<file path="config.mk">
export PLATFORM = ihp-sg13g2
export DESIGN_NAME = mem_port_arbiter_flat
export DESIGN_NICKNAME = d
export VERILOG_FILES = /design/src/rtl/mem_port_arbiter_if.sv /design/src/rtl/mem_port_arbiter.sv /design/src/flat_wrapper.sv
export SDC_FILE = /design/constraint.sdc
export NUM_CORES = 1
export LEC_CHECK = 0
export BUFFER_PORTS_ARGS = -buffer_cell sg13g2_buf_4
export CAP_MARGIN = 20
export CELL_PAD_IN_SITES_DETAIL_PLACEMENT = 2
export CELL_PAD_IN_SITES_GLOBAL_PLACEMENT = 2
export CORE_MARGIN = 20
export CORE_UTILIZATION = 31
export DETAILED_ROUTE_END_ITERATION = 10
export PLACE_DENSITY_LB_ADDON = 0.3
export SLEW_MARGIN = 20
export SYNTH_ARGS = -nofsm -noshare
export SYNTH_HDL_FRONTEND = slang
export SYNTH_SLANG_ARGS = --single-unit
</file>
<file path="constraint.sdc">
create_clock -name clk -period 1.2 [get_ports clk]
set_input_delay 0.24 -clock clk [delete_from_list [all_inputs] [get_ports clk]]
set_output_delay 0.24 -clock clk [all_outputs]
set_load 0.005 [all_outputs]
</file>
<file path="src/rtl/mem_port_arbiter_if.sv">
// rtl/mem_port_arbiter_if.sv - fetch, data and memory-side signals of the unified memory arbiter
interface mem_port_arbiter_if;
   logic        if_req;
   logic [63:0] if_addr;
   logic        if_ack;
   logic [63:0] if_rdata;
   logic        if_stall;

   logic        dm_req;
   logic        dm_we;
   logic [63:0] dm_addr;
   logic [63:0] dm_wdata;
   logic        dm_ack;
   logic [63:0] dm_rdata;
   logic        dm_stall;

   logic        mem_req;
   logic        mem_we;
   logic [63:0] mem_addr;
   logic [63:0] mem_wdata;
   logic [63:0] mem_rdata;

   // arbiter side
   modport slave (
      input  if_req, if_addr, dm_req, dm_we, dm_addr, dm_wdata, mem_rdata,
      output if_ack, if_rdata, if_stall, dm_ack, dm_rdata, dm_stall,
             mem_req, mem_we, mem_addr, mem_wdata
   );

   // pipeline ports and memory side
   modport master (
      output if_req, if_addr, dm_req, dm_we, dm_addr, dm_wdata, mem_rdata,
      input  if_ack, if_rdata, if_stall, dm_ack, dm_rdata, dm_stall,
             mem_req, mem_we, mem_addr, mem_wdata
   );
endinterface

</file>
<file path="src/rtl/mem_port_arbiter.sv">
// rtl/mem_port_arbiter.sv - serialises IF and MEM stage accesses onto one fixed-latency memory
// Data port wins contention until STARVE_MAX consecutive contended grants, then fetch is forced.
module mem_port_arbiter #(
   parameter int MEM_LAT    = 2,
   parameter int STARVE_MAX = 4
) (
   input  logic              clk,
   input  logic              reset,
   mem_port_arbiter_if.slave bus,
   output logic              busy,
   output logic              grant_dm
);
   localparam int CW = (MEM_LAT > 1) ? $clog2(MEM_LAT) : 1;
   localparam logic [CW-1:0] LAT_LOAD   = CW'(MEM_LAT - 1);
   localparam logic [3:0]    STREAK_CAP = 4'(STARVE_MAX);

   typedef enum logic [1:0] {IDLE, ISSUE, WAIT, DONE} state_t;

   state_t        state, state_next;
   logic [CW-1:0] cnt;
   logic [3:0]    streak;
   logic          is_store;
   logic          any_req;
   logic          pick_dm;

   logic          mem_req_q, mem_we_q;
   logic [63:0]   mem_addr_q, mem_wdata_q;
   logic          if_ack_q, dm_ack_q;
   logic [63:0]   if_rdata_q, dm_rdata_q;

   always_comb begin
      any_req    = bus.if_req || bus.dm_req;
      pick_dm    = bus.dm_req && (!bus.if_req || (streak != STREAK_CAP));
      state_next = state;
      case (state)
         IDLE:    if (any_req) state_next = ISSUE;
         ISSUE:   state_next = WAIT;
         WAIT:    if (cnt == '0) state_next = DONE;
         DONE:    state_next = IDLE;
         default: state_next = IDLE;
      endcase
   end

   always_ff @(posedge clk) begin
      if (reset) begin
         state       <= IDLE;
         cnt         <= '0;
         streak      <= '0;
         is_store    <= 1'b0;
         busy        <= 1'b0;
         grant_dm    <= 1'b0;
         mem_req_q   <= 1'b0;
         mem_we_q    <= 1'b0;
         mem_addr_q  <= '0;
         mem_wdata_q <= '0;
         if_ack_q    <= 1'b0;
         dm_ack_q    <= 1'b0;
         if_rdata_q  <= '0;
         dm_rdata_q  <= '0;
      end else begin
         state       <= state_next;
         busy        <= (state_next != IDLE);
         mem_req_q   <= 1'b0;
         mem_we_q    <= 1'b0;
         mem_addr_q  <= '0;
         mem_wdata_q <= '0;
         if_ack_q    <= 1'b0;
         dm_ack_q    <= 1'b0;
         if_rdata_q  <= '0;
         dm_rdata_q  <= '0;
         case (state)
            IDLE: begin
               if (any_req) begin
                  // The issue-cycle registers double as the latched copy of the request
                  grant_dm    <= pick_dm;
                  is_store    <= pick_dm && bus.dm_we;
                  mem_req_q   <= 1'b1;
                  mem_we_q    <= pick_dm && bus.dm_we;
                  mem_addr_q  <= pick_dm ? bus.dm_addr : bus.if_addr;
                  mem_wdata_q <= pick_dm ? bus.dm_wdata : '0;
                  if (pick_dm && bus.if_req)
                     streak <= (streak == STREAK_CAP) ? STREAK_CAP : streak + 4'd1;
                  else
                     streak <= '0;
               end
            end
            ISSUE: cnt <= LAT_LOAD;
            WAIT: begin
               if (cnt == '0) begin
                  if (grant_dm) begin
                     dm_ack_q   <= 1'b1;
                     dm_rdata_q <= is_store ? '0 : bus.mem_rdata;
                  end else begin
                     if_ack_q   <= 1'b1;
                     if_rdata_q <= bus.mem_rdata;
                  end
               end else begin
                  cnt <= cnt - 1'b1;
               end
            end
            default: ;
         endcase
      end
   end

   assign bus.mem_req   = mem_req_q;
   assign bus.mem_we    = mem_we_q;
   assign bus.mem_addr  = mem_addr_q;
   assign bus.mem_wdata = mem_wdata_q;
   assign bus.if_ack    = if_ack_q;
   assign bus.if_rdata  = if_rdata_q;
   assign bus.dm_ack    = dm_ack_q;
   assign bus.dm_rdata  = dm_rdata_q;
   assign bus.if_stall  = bus.if_req && !if_ack_q;
   assign bus.dm_stall  = bus.dm_req && !dm_ack_q;
endmodule

</file>
<file path="src/flat_wrapper.sv">
// flat-port wrapper written by rule: the top's interface ports become plain ports
module mem_port_arbiter_flat 
#(
   parameter int MEM_LAT    = 2,
   parameter int STARVE_MAX = 4
)
  (clk, reset, busy, grant_dm, bus_if_req, bus_if_addr, bus_dm_req, bus_dm_we, bus_dm_addr, bus_dm_wdata, bus_mem_rdata, bus_if_ack, bus_if_rdata, bus_if_stall, bus_dm_ack, bus_dm_rdata, bus_dm_stall, bus_mem_req, bus_mem_we, bus_mem_addr, bus_mem_wdata);
  mem_port_arbiter_if bus_i ();
  input  logic clk;
  input  logic reset;
  output logic busy;
  output logic grant_dm;
  input wire logic [$bits(bus_i.if_req)-1:0] bus_if_req;
  input wire logic [$bits(bus_i.if_addr)-1:0] bus_if_addr;
  input wire logic [$bits(bus_i.dm_req)-1:0] bus_dm_req;
  input wire logic [$bits(bus_i.dm_we)-1:0] bus_dm_we;
  input wire logic [$bits(bus_i.dm_addr)-1:0] bus_dm_addr;
  input wire logic [$bits(bus_i.dm_wdata)-1:0] bus_dm_wdata;
  input wire logic [$bits(bus_i.mem_rdata)-1:0] bus_mem_rdata;
  output wire logic [$bits(bus_i.if_ack)-1:0] bus_if_ack;
  output wire logic [$bits(bus_i.if_rdata)-1:0] bus_if_rdata;
  output wire logic [$bits(bus_i.if_stall)-1:0] bus_if_stall;
  output wire logic [$bits(bus_i.dm_ack)-1:0] bus_dm_ack;
  output wire logic [$bits(bus_i.dm_rdata)-1:0] bus_dm_rdata;
  output wire logic [$bits(bus_i.dm_stall)-1:0] bus_dm_stall;
  output wire logic [$bits(bus_i.mem_req)-1:0] bus_mem_req;
  output wire logic [$bits(bus_i.mem_we)-1:0] bus_mem_we;
  output wire logic [$bits(bus_i.mem_addr)-1:0] bus_mem_addr;
  output wire logic [$bits(bus_i.mem_wdata)-1:0] bus_mem_wdata;
  assign bus_i.if_req = bus_if_req;
  assign bus_i.if_addr = bus_if_addr;
  assign bus_i.dm_req = bus_dm_req;
  assign bus_i.dm_we = bus_dm_we;
  assign bus_i.dm_addr = bus_dm_addr;
  assign bus_i.dm_wdata = bus_dm_wdata;
  assign bus_i.mem_rdata = bus_mem_rdata;
  assign bus_if_ack = bus_i.if_ack;
  assign bus_if_rdata = bus_i.if_rdata;
  assign bus_if_stall = bus_i.if_stall;
  assign bus_dm_ack = bus_i.dm_ack;
  assign bus_dm_rdata = bus_i.dm_rdata;
  assign bus_dm_stall = bus_i.dm_stall;
  assign bus_mem_req = bus_i.mem_req;
  assign bus_mem_we = bus_i.mem_we;
  assign bus_mem_addr = bus_i.mem_addr;
  assign bus_mem_wdata = bus_i.mem_wdata;
  mem_port_arbiter #(.MEM_LAT(MEM_LAT), .STARVE_MAX(STARVE_MAX)) u_core (.clk(clk), .reset(reset), .bus(bus_i), .busy(busy), .grant_dm(grant_dm));
endmodule
</file>
# == Word-level counts from Yosys, hierarchy flattened ==
# Cells that the tools add are included.
# W data, S select, Z words.
# totals
regBits,270
in_bits,261
output_inout_bits,264
# classes
n_addsub,2
n_eq_ne,5
muxes,11
bitwise,5
n_reduce_logical,20
# op_table
cell,count
$mux W64,1
$mux W4,2
$pmux W2 S4,1
$reduce_or A4 Y1,2
$reduce_or A3 Y1,2
$logic_and A1 B1 Y1,5
$not A1 Y1,5
$reduce_or A5 Y1,1
$add A4 B1 Y4 const B,1
$eq A2 B2 Y1 const B,2
$eq A4 B3 Y1 const B,1
$mux W1,4
$mux W2,2
$ne A4 B3 Y1 const B,1
$reduce_bool A2 Y1,2
$logic_not A1 Y1,3
$eq A2 B1 Y1 const B,1
$logic_not A2 Y1,1
$logic_or A1 B1 Y1,2
$pmux W1 S2,1
$reduce_and A2 Y1,1
$reduce_or A2 Y1,1
$sub A1 B1 Y1 const B,1

# == Longest topological paths before layout ==
# Gate-level depths: netlist (run 1).
# logic_depth
ltp_word,5
depth_mapped,8
ltp_nobuf,4

# == Worst setup path after synthesis (run 1) ==
# No wires, ideal clock.
# synth_path
kind,input to register
startpoint,input reset
endpoint,"register u_core.dm_rdata_q[0], in the netlist u_core.bus.dm_rdata[0]"
setup_time_ns,0.116
arrival_time_ns,0.852
setup_slack_ns,0.232
stages,6
path_buffers,3
cell_sequence,buf_4 nor4_2 nor2b_1 buf_8 buf_8 and2_1
# synth_between
elab_chain_cells,1
# synth_rtl
item,line,text
start: declaration,flat_wrapper.sv:10,input logic reset;
$reduce_or A5 Y1 (no line),-,
end signal: assignment,mem_port_arbiter.sv:92,dm_rdata_q <= is_store ? '0 : bus.mem_rdata;
end: declaration,mem_port_arbiter.sv:29,"logic [63:0] if_rdata_q, dm_rdata_q;"
# No other way between the ends.
# A chain may end at the register's enable or synchronous reset.

# == Worst setup path after layout (run 1) ==
# layout_path
startpoint,register u_core.streak[2]
endpoint,"register u_core.mem_wdata_q[36], in the netlist u_core.bus.mem_wdata[36]"
# layout_between
elab_chain_cells,5
# layout_rtl
item,line,text
start: declaration,mem_port_arbiter.sv:21,logic [3:0] streak;
start signal: assignment,mem_port_arbiter.sv:82,streak <= (streak == STREAK_CAP) ? STREAK_CAP : streak + 4'd1;
$ne A4 B3 Y1,mem_port_arbiter.sv:33,pick_dm = bus.dm_req && (!bus.if_req || (streak != STREAK_CAP));
$logic_or A1 B1 Y1,mem_port_arbiter.sv:33,
$logic_and A1 B1 Y1,mem_port_arbiter.sv:33,
$not A1 Y1 (no line),-,
$reduce_or A4 Y1 (no line),-,
end signal: assignment,mem_port_arbiter.sv:80,mem_wdata_q <= pick_dm ? bus.dm_wdata : '0;
end: declaration,mem_port_arbiter.sv:27,"logic [63:0] mem_addr_q, mem_wdata_q;"
# No other way between the ends.

==> results of run 1 <==
==> area by class of cell <==
cell class / instances / area [um^2]
tie: 270 / 1960
inverter: 5 / 27.22
multi-input combinational: 432 / 3979
fill: 3398 / 27360
clock buffer: 49 / 2027
sequential: 270 / 13230
timing repair buffer: 628 / 8794
clock inverter: 1 / 7.258
==> cells in the final DEF (no fill, tap or decap), types with 2 or more instances in the layout <==
| cell type | netlist | layout |
|---|---|---|
| buf_16 | 0 | 40 |
| and2_1 | 195 | 195 |
| a21o_1 | 3 | 3 |
| o21ai_1 | 2 | 2 |
| buf_8 | 16 | 28 |
| buf_4 | 5 | 535 |
| nor2b_2 | 1 | 2 |
| nand3_1 | 131 | 131 |
| a22oi_1 | 2 | 2 |
| dfrbpq_1 | 270 | 269 |
| nor2_1 | 8 | 8 |
| nand2_1 | 4 | 4 |
| nor2b_1 | 3 | 2 |
| tiehi | 1 | 270 |
| nand2b_1 | 2 | 2 |
| and3_1 | 2 | 2 |
| buf_1 | 16 | 50 |
| buf_2 | 27 | 24 |
| inv_1 | 5 | 5 |
| or2_1 | 2 | 2 |
| a21oi_1 | 67 | 67 |
==> logic make-up (layout without fill, tap and decap cells) <==
logic type / Yosys count / in the layout / synth area share [%]
AO/OA/AOI/OAI: 75 / 75 / 3.880
buffers and inverters: 69 / 683 / 4.645
AND/OR/NAND/NOR: 356 / 356 / 18.05
multiplexers: 1 / 1 / 0.1005
other: 1 / 270 / 0.04021
flip-flops: 270 / 270 / 73.29
==> metal layers <==
layer   GRT usage [%]  vias to the layer above
Metal1              -                     4265
Metal2          22.88                     3504
Metal3          15.58                       63
Metal4        0.04880                        0
Metal5              0                        -
==> through the flow <==
step	setup slack, ps	std cells	hold WS [ps]	util [%]	area [um^2]
finish	69.98	1655	80.02	52.32	30020
global route	0.5753	1655	17.84	52.32	30020
CTS	7.912	1652	46.93	52.14	29920
detailed placement	-74.44	1599	278.1	48.55	27860
global placement	36.33	1599	274.3	48.55	27860
floorplan	232.0	1041	263.0	-	20000
==> worst max-delay path, cell delays in order (launching register included) <==
cell and delay, ps:
dfrbpq_2 190, nor2b_2 120, nand3_1 140, buf_2 110, and4_1 90, buf_8 90
buf_8 80, buf_2 90, and2_1 90
==> state kept, by name, summed over array words and instances (netlist names) <==
signal	flops
u_core.bus.dm_rdata	64
u_core.bus.if_rdata	64
u_core.bus.mem_addr	64
u_core.bus.mem_wdata	64
u_core.streak	4
u_core.state	2
u_core.bus.dm_ack	1
u_core.bus.if_ack	1
u_core.bus.mem_req	1
u_core.bus.mem_we	1
u_core.busy	1
u_core.cnt	1
u_core.grant_dm	1
u_core.is_store	1
==> power breakdown <==
group	switching [mW]	internal, mW
clock network	2.73	5.38
logic	0.700	0.981
registers	0.0808	12.7
==> what timing repair did <==
item,4_1_cts,5_1_grt
pin swaps,1,2
cloned,0,0
endpoints found under the hold margin,0,0
resized for setup,1,24
setup buffers,3,4
setup endpoints to repair,88,147
==> worst min path at each step <==
stage | startpoint | endpoint | cells after the start
6_report | bus_dm_wdata[17] | u_core.bus.mem_wdata[17] | 2
4_1_cts | bus_dm_wdata[27] | u_core.bus.mem_wdata[27] | 2
2_1_floorplan | u_core.cnt | u_core.bus.dm_ack | 1
3_3_place_gp | u_core.cnt | u_core.bus.dm_ack | 1
3_5_place_dp | u_core.cnt | u_core.bus.dm_ack | 1
5_1_grt | bus_dm_wdata[19] | u_core.bus.mem_wdata[19] | 2
==> metrics.csv, run 1 <==
metric,value,unit
via_per_inst,4.732,
clock_skew,7.368,ps
wl_per_cell,34.77,um
setup-violations-final,0,
yosys.area.top_type,dfrbpq_1,
grt_pass1_wl,81310,um
route.metal3.wl,26410,um
io-pin-count,525,
clock.fmax,884.9,MHz
antenna_found_initial,0,
cap_violations,0,
cts_hold_buf,0,
cts_sinks,270,
fin_crit_sh,94.17,%
synth.top_cells.by_count,"270 x dfrbpq_1, 195 x and2_1, 131 x nand3_1",
syn_inst,772,
cts_tree,done,
critPathLaunch,u_core.streak[2],
die_h,281.3,um
cts_root_buf,buf_8,
antenna_left,0,
r2r_start,u_core.streak[2],
area_growth,66.35,%
syn_area,0.01805,mm^2
wirelength,57550,um
cts_buffers,43,
drc_errors,0,
cp-endpoint,u_core.bus.mem_wdata[36],
seq_area_frac_synth,73.29,%
gp_congestion,0.6423,
grt_usage,9.439,%
hpwl,48320,um
reg2reg_slack,70,ps
grt_pass1_vias,8913,
first_pass_iters,4,
crit_arrival,1320,ps
die_area,0.07912,mm^2
metal2_length,30570,um
drt_iter0_drc,281,
top_layer,Metal4,
nets,1911,
ys.flop_type,dfrbpq_1,
clk-insertion-delay-late,310,ps
synth_top_area_share,73.29,%
cp-end-kind,register,
hp-class,in -> reg,
grt_overflow,0,
status,"complete, no violations",
core-area,0.05738,mm^2
slew_headroom,92.40,%
final_hold_viol_count,0,
synth.distinct_cells,30,
ff2ff_path_depth,8,
antenna_cells,0,
rows,63,
total_power,22.55,mW
ir_drop,10490,uV
final_layout_size_suffix_gt1_share,38.37,%
r2r_end,u_core.bus.mem_wdata[36],
die_w,281.3,um
p_leak,1952,nW
port_buffers,524,
rsz0062_at_grt,no,
metal4_wirelength,561,um
cp.required,1390,ps
tightest_slew,190.5,ps
grt_max_degree,9,
synth-seq-cells,270,
clkTransAtPathRegs,30,ps
start_util,31.45,%
avgSynthCellArea,23.38,um^2
cp-start-kind,register,
p_per_area,751.1,mW/mm^2
tap_cells,0,
period_needed,1130,ps
path_class,reg -> reg,
cts_max_level,3,
clockBufferDepth,3,
synth_area_leaders,"dfrbpq_1 73%, and2_1 9.8%, nand3_1 6.6%",
yosysWarnings,1,
yosysMostFrequentCell,dfrbpq_1,
cp_max_fo,8,
via_count,7832,
finalSetupTns,0,ps
drv_fanout,0,
slew_violations,0,
(Power assumes the default switching activity.)
==> run 2, diff against run 1 <==
CTS_BUF_LIST = sg13g2_buf_2   (was default)
REMOVE_ABC_BUFFERS = 1   (was default)
==> run 2 against run 1 <==
Compared with the run above:
- the flow now finishes with violations (fanout limit, setup timing)
- routed wire length is 52% higher
- flip-flop and latch count unchanged
- register-to-register slack got worse by 140 ps
- sequential share of layout area down 4.6 points
- non-clock buffer count grew 275
- worst hold slack better by 6.3 ps
- first-iteration DRC count rose to 2.8 times the previous value
- clock skew rose by 59 ps
- critical path type unchanged
- largest power group unchanged
==> metrics.csv, run 2 (synthesized netlist as in run 1, its figures left out) <==
metric,value,unit
status,"finished, violations left",
violations,"fanout limit, setup timing",
cpPeakStageDelay,230,ps
ff2ff_path_depth,7,
drv_fanout,1,
die_area,0.07912,mm^2
wl_per_cell,43.38,um
drc_errors,0,
cap_violations,0,
fin_area,0.03363,mm^2
cp_num_buf_inv,3,
cts_root_buf,buf_2,
crit_path_top_delay_cell,dfrbpq_2,
cpLargestDelayFamily,simple AND/OR/NAND/NOR gates,
path_cells,nor2b_2 > a21o_2 > buf_2 > buf_8 > buf_4 > nand3_1 > a21oi_1,
ff_latch_area,0.01326,mm^2
grt_pass1_wl,112300,um
metal4_wirelength,4261,um
via_per_inst,5.357,
p_sw_share,20.64,%
setup_ws,-71.84,ps
gp_congestion,0.6166,
hp-class,in -> reg,
crit_cells,7,
switching_power,4.083,mW
cp-end-kind,register,
p_leak,1798,nW
setup-violations-final,34,
nets,2226,
power_frac_seq,64.1,%
antenna_found_initial,1,
start_util,31.45,%
internal_power,15.70,mW
clkTransAtPathRegs,80,ps
rsz0062_at_grt,yes,
clockBufferDepth,3,
core-area,0.05738,mm^2
cp_max_fo,8,
place_area,0.02798,mm^2
period_needed,1272,ps
cts_max_level,4,
cp-start-kind,register,
cts_buffers,83,
io-pin-count,525,
p_per_area,588.2,mW/mm^2
metal2_length,52710,um
die_h,281.3,um
fillers,3203,
tightest_slew,251.5,ps
drt_iter0_drc,797,
total_power,19.78,mW
final_common_cell,buf_4,
slew_headroom,89.97,%
layout_common_cells,"531 x buf_4, 270 x tiehi, 260 x dlygate4sd3_1, 254 x dfrbpq_1, 191 x and2_1",
first_pass_iters,5,
cts_tree,done,
antenna_cells,0,
grt_pass1_vias,11120,
via_count,10770,
hpwl,49740,um
final_layout_size_suffix_gt1_share,35.62,%
wirelength,87200,um
path_class,reg -> reg,
area_growth,86.36,%
clock.fmax,786.3,MHz
rows,63,
die_w,281.3,um
fin_crit_sh,106.0,%
cts_sinks,270,
multi_input_area,0.004039,mm^2
route.metal3.wl,30200,um
ir_drop,13170,uV
crit_arrival,1670,ps
grt_usage,13.30,%
final_hold_viol_count,0,
grt_max_degree,17,
port_buffers,524,
clock_skew,66.69,ps
grt_overflow,0,
slew_violations,0,
power_frac_clock,23.1,%
antenna_left,0,
power_frac_comb,12.9,%
clk-insertion-delay-late,560,ps
hold_path_depth,4,
tap_cells,0,
top_layer,Metal5,
cp.required,1600,ps
run 2: cell count changes in the layout (fill, tap and decap cells not counted), moves of 7 or more:
cell,change
inv_1,+31
a21oi_2,+7
buf_16,-40
buf_2,+91
dfrbpq_2,+15
dlygate4sd3_1,+260
a21oi_1,-7
buf_1,+14
dfrbpq_1,-15
run 2: cell type report:
cell class                 instances  share of cell area [%]
timing repair buffer             903                   39.51
sequential                       270                   39.41
clock inverter                    33                  0.5449
clock buffer                      97                   2.616
inverter                           5                 0.08092
multi-input combinational        432                   12.01
tie                              270                   5.826
run 2: metrics by stage:
| stage | setup TNS, ps | utilization [%] | hold slack [ps] | setup slack (ps) | cells |
|---|---|---|---|---|---|
| 2_1_floorplan | -198480 | - | 261.5 | -1330 | 977 |
| 3_3_place_gp | 0 | 48.74 | 280.3 | 34.21 | 1606 |
| 3_5_place_dp | -874.3 | 48.76 | 285.6 | -128.5 | 1607 |
| 4_1_cts | 0 | 58.03 | 6.012 | 0.2359 | 1998 |
| 5_1_grt | -7247 | 58.61 | 21.68 | -121.9 | 2010 |
| 6_report | -751.9 | 58.61 | 86.30 | -71.84 | 2010 |
run 2: per-layer routing:
| metal | GRT usage [%] | up-vias |
|---|---|---|
| Metal3 | 16.51 | 331 |
| Metal4 | 1.675 | 2 |
| Metal2 | 37.59 | 5514 |
| Metal5 | 0 | - |
| Metal1 | - | 4920 |
run 2: worst reg2reg max path, stage delays in order (launching register included):
cell and delay, ps:
dfrbpq_2 230, nor2b_2 160, a21o_2 180, buf_2 120, buf_8 90, buf_4 110, nand3_1 160, a21oi_1 110
run 2: power by group through the flow:
stage	registers (mW)	logic [mW]	clock network (mW)
finish	12.7	2.55	4.56
global route	12.7	2.70	4.98
CTS	12.7	2.29	4.15
detailed placement	12.9	1.70	0
global placement	12.9	1.66	0
floorplan	12.9	0.386	0
run 2: repair_timing:
item | CTS | global route
pin swaps | 0 | 17
hold endpoints to repair | 259 | 2
hold buffers | 260 | 1
resized for setup | 4 | 57
gates cloned | 0 | 0
setup endpoints to repair | 27 | 204
setup buffers | 1 | 12
run 2: worst paths after layout:
check	startpoint	to	slack (ps)
min reg2reg	u_core.cnt	u_core.bus.dm_ack	300
min	bus_dm_req	u_core.bus.mem_wdata[8]	90
max	u_core.streak[2]	u_core.bus.mem_addr[10]	-70
max reg2reg	u_core.streak[2]	u_core.bus.mem_addr[10]	-70
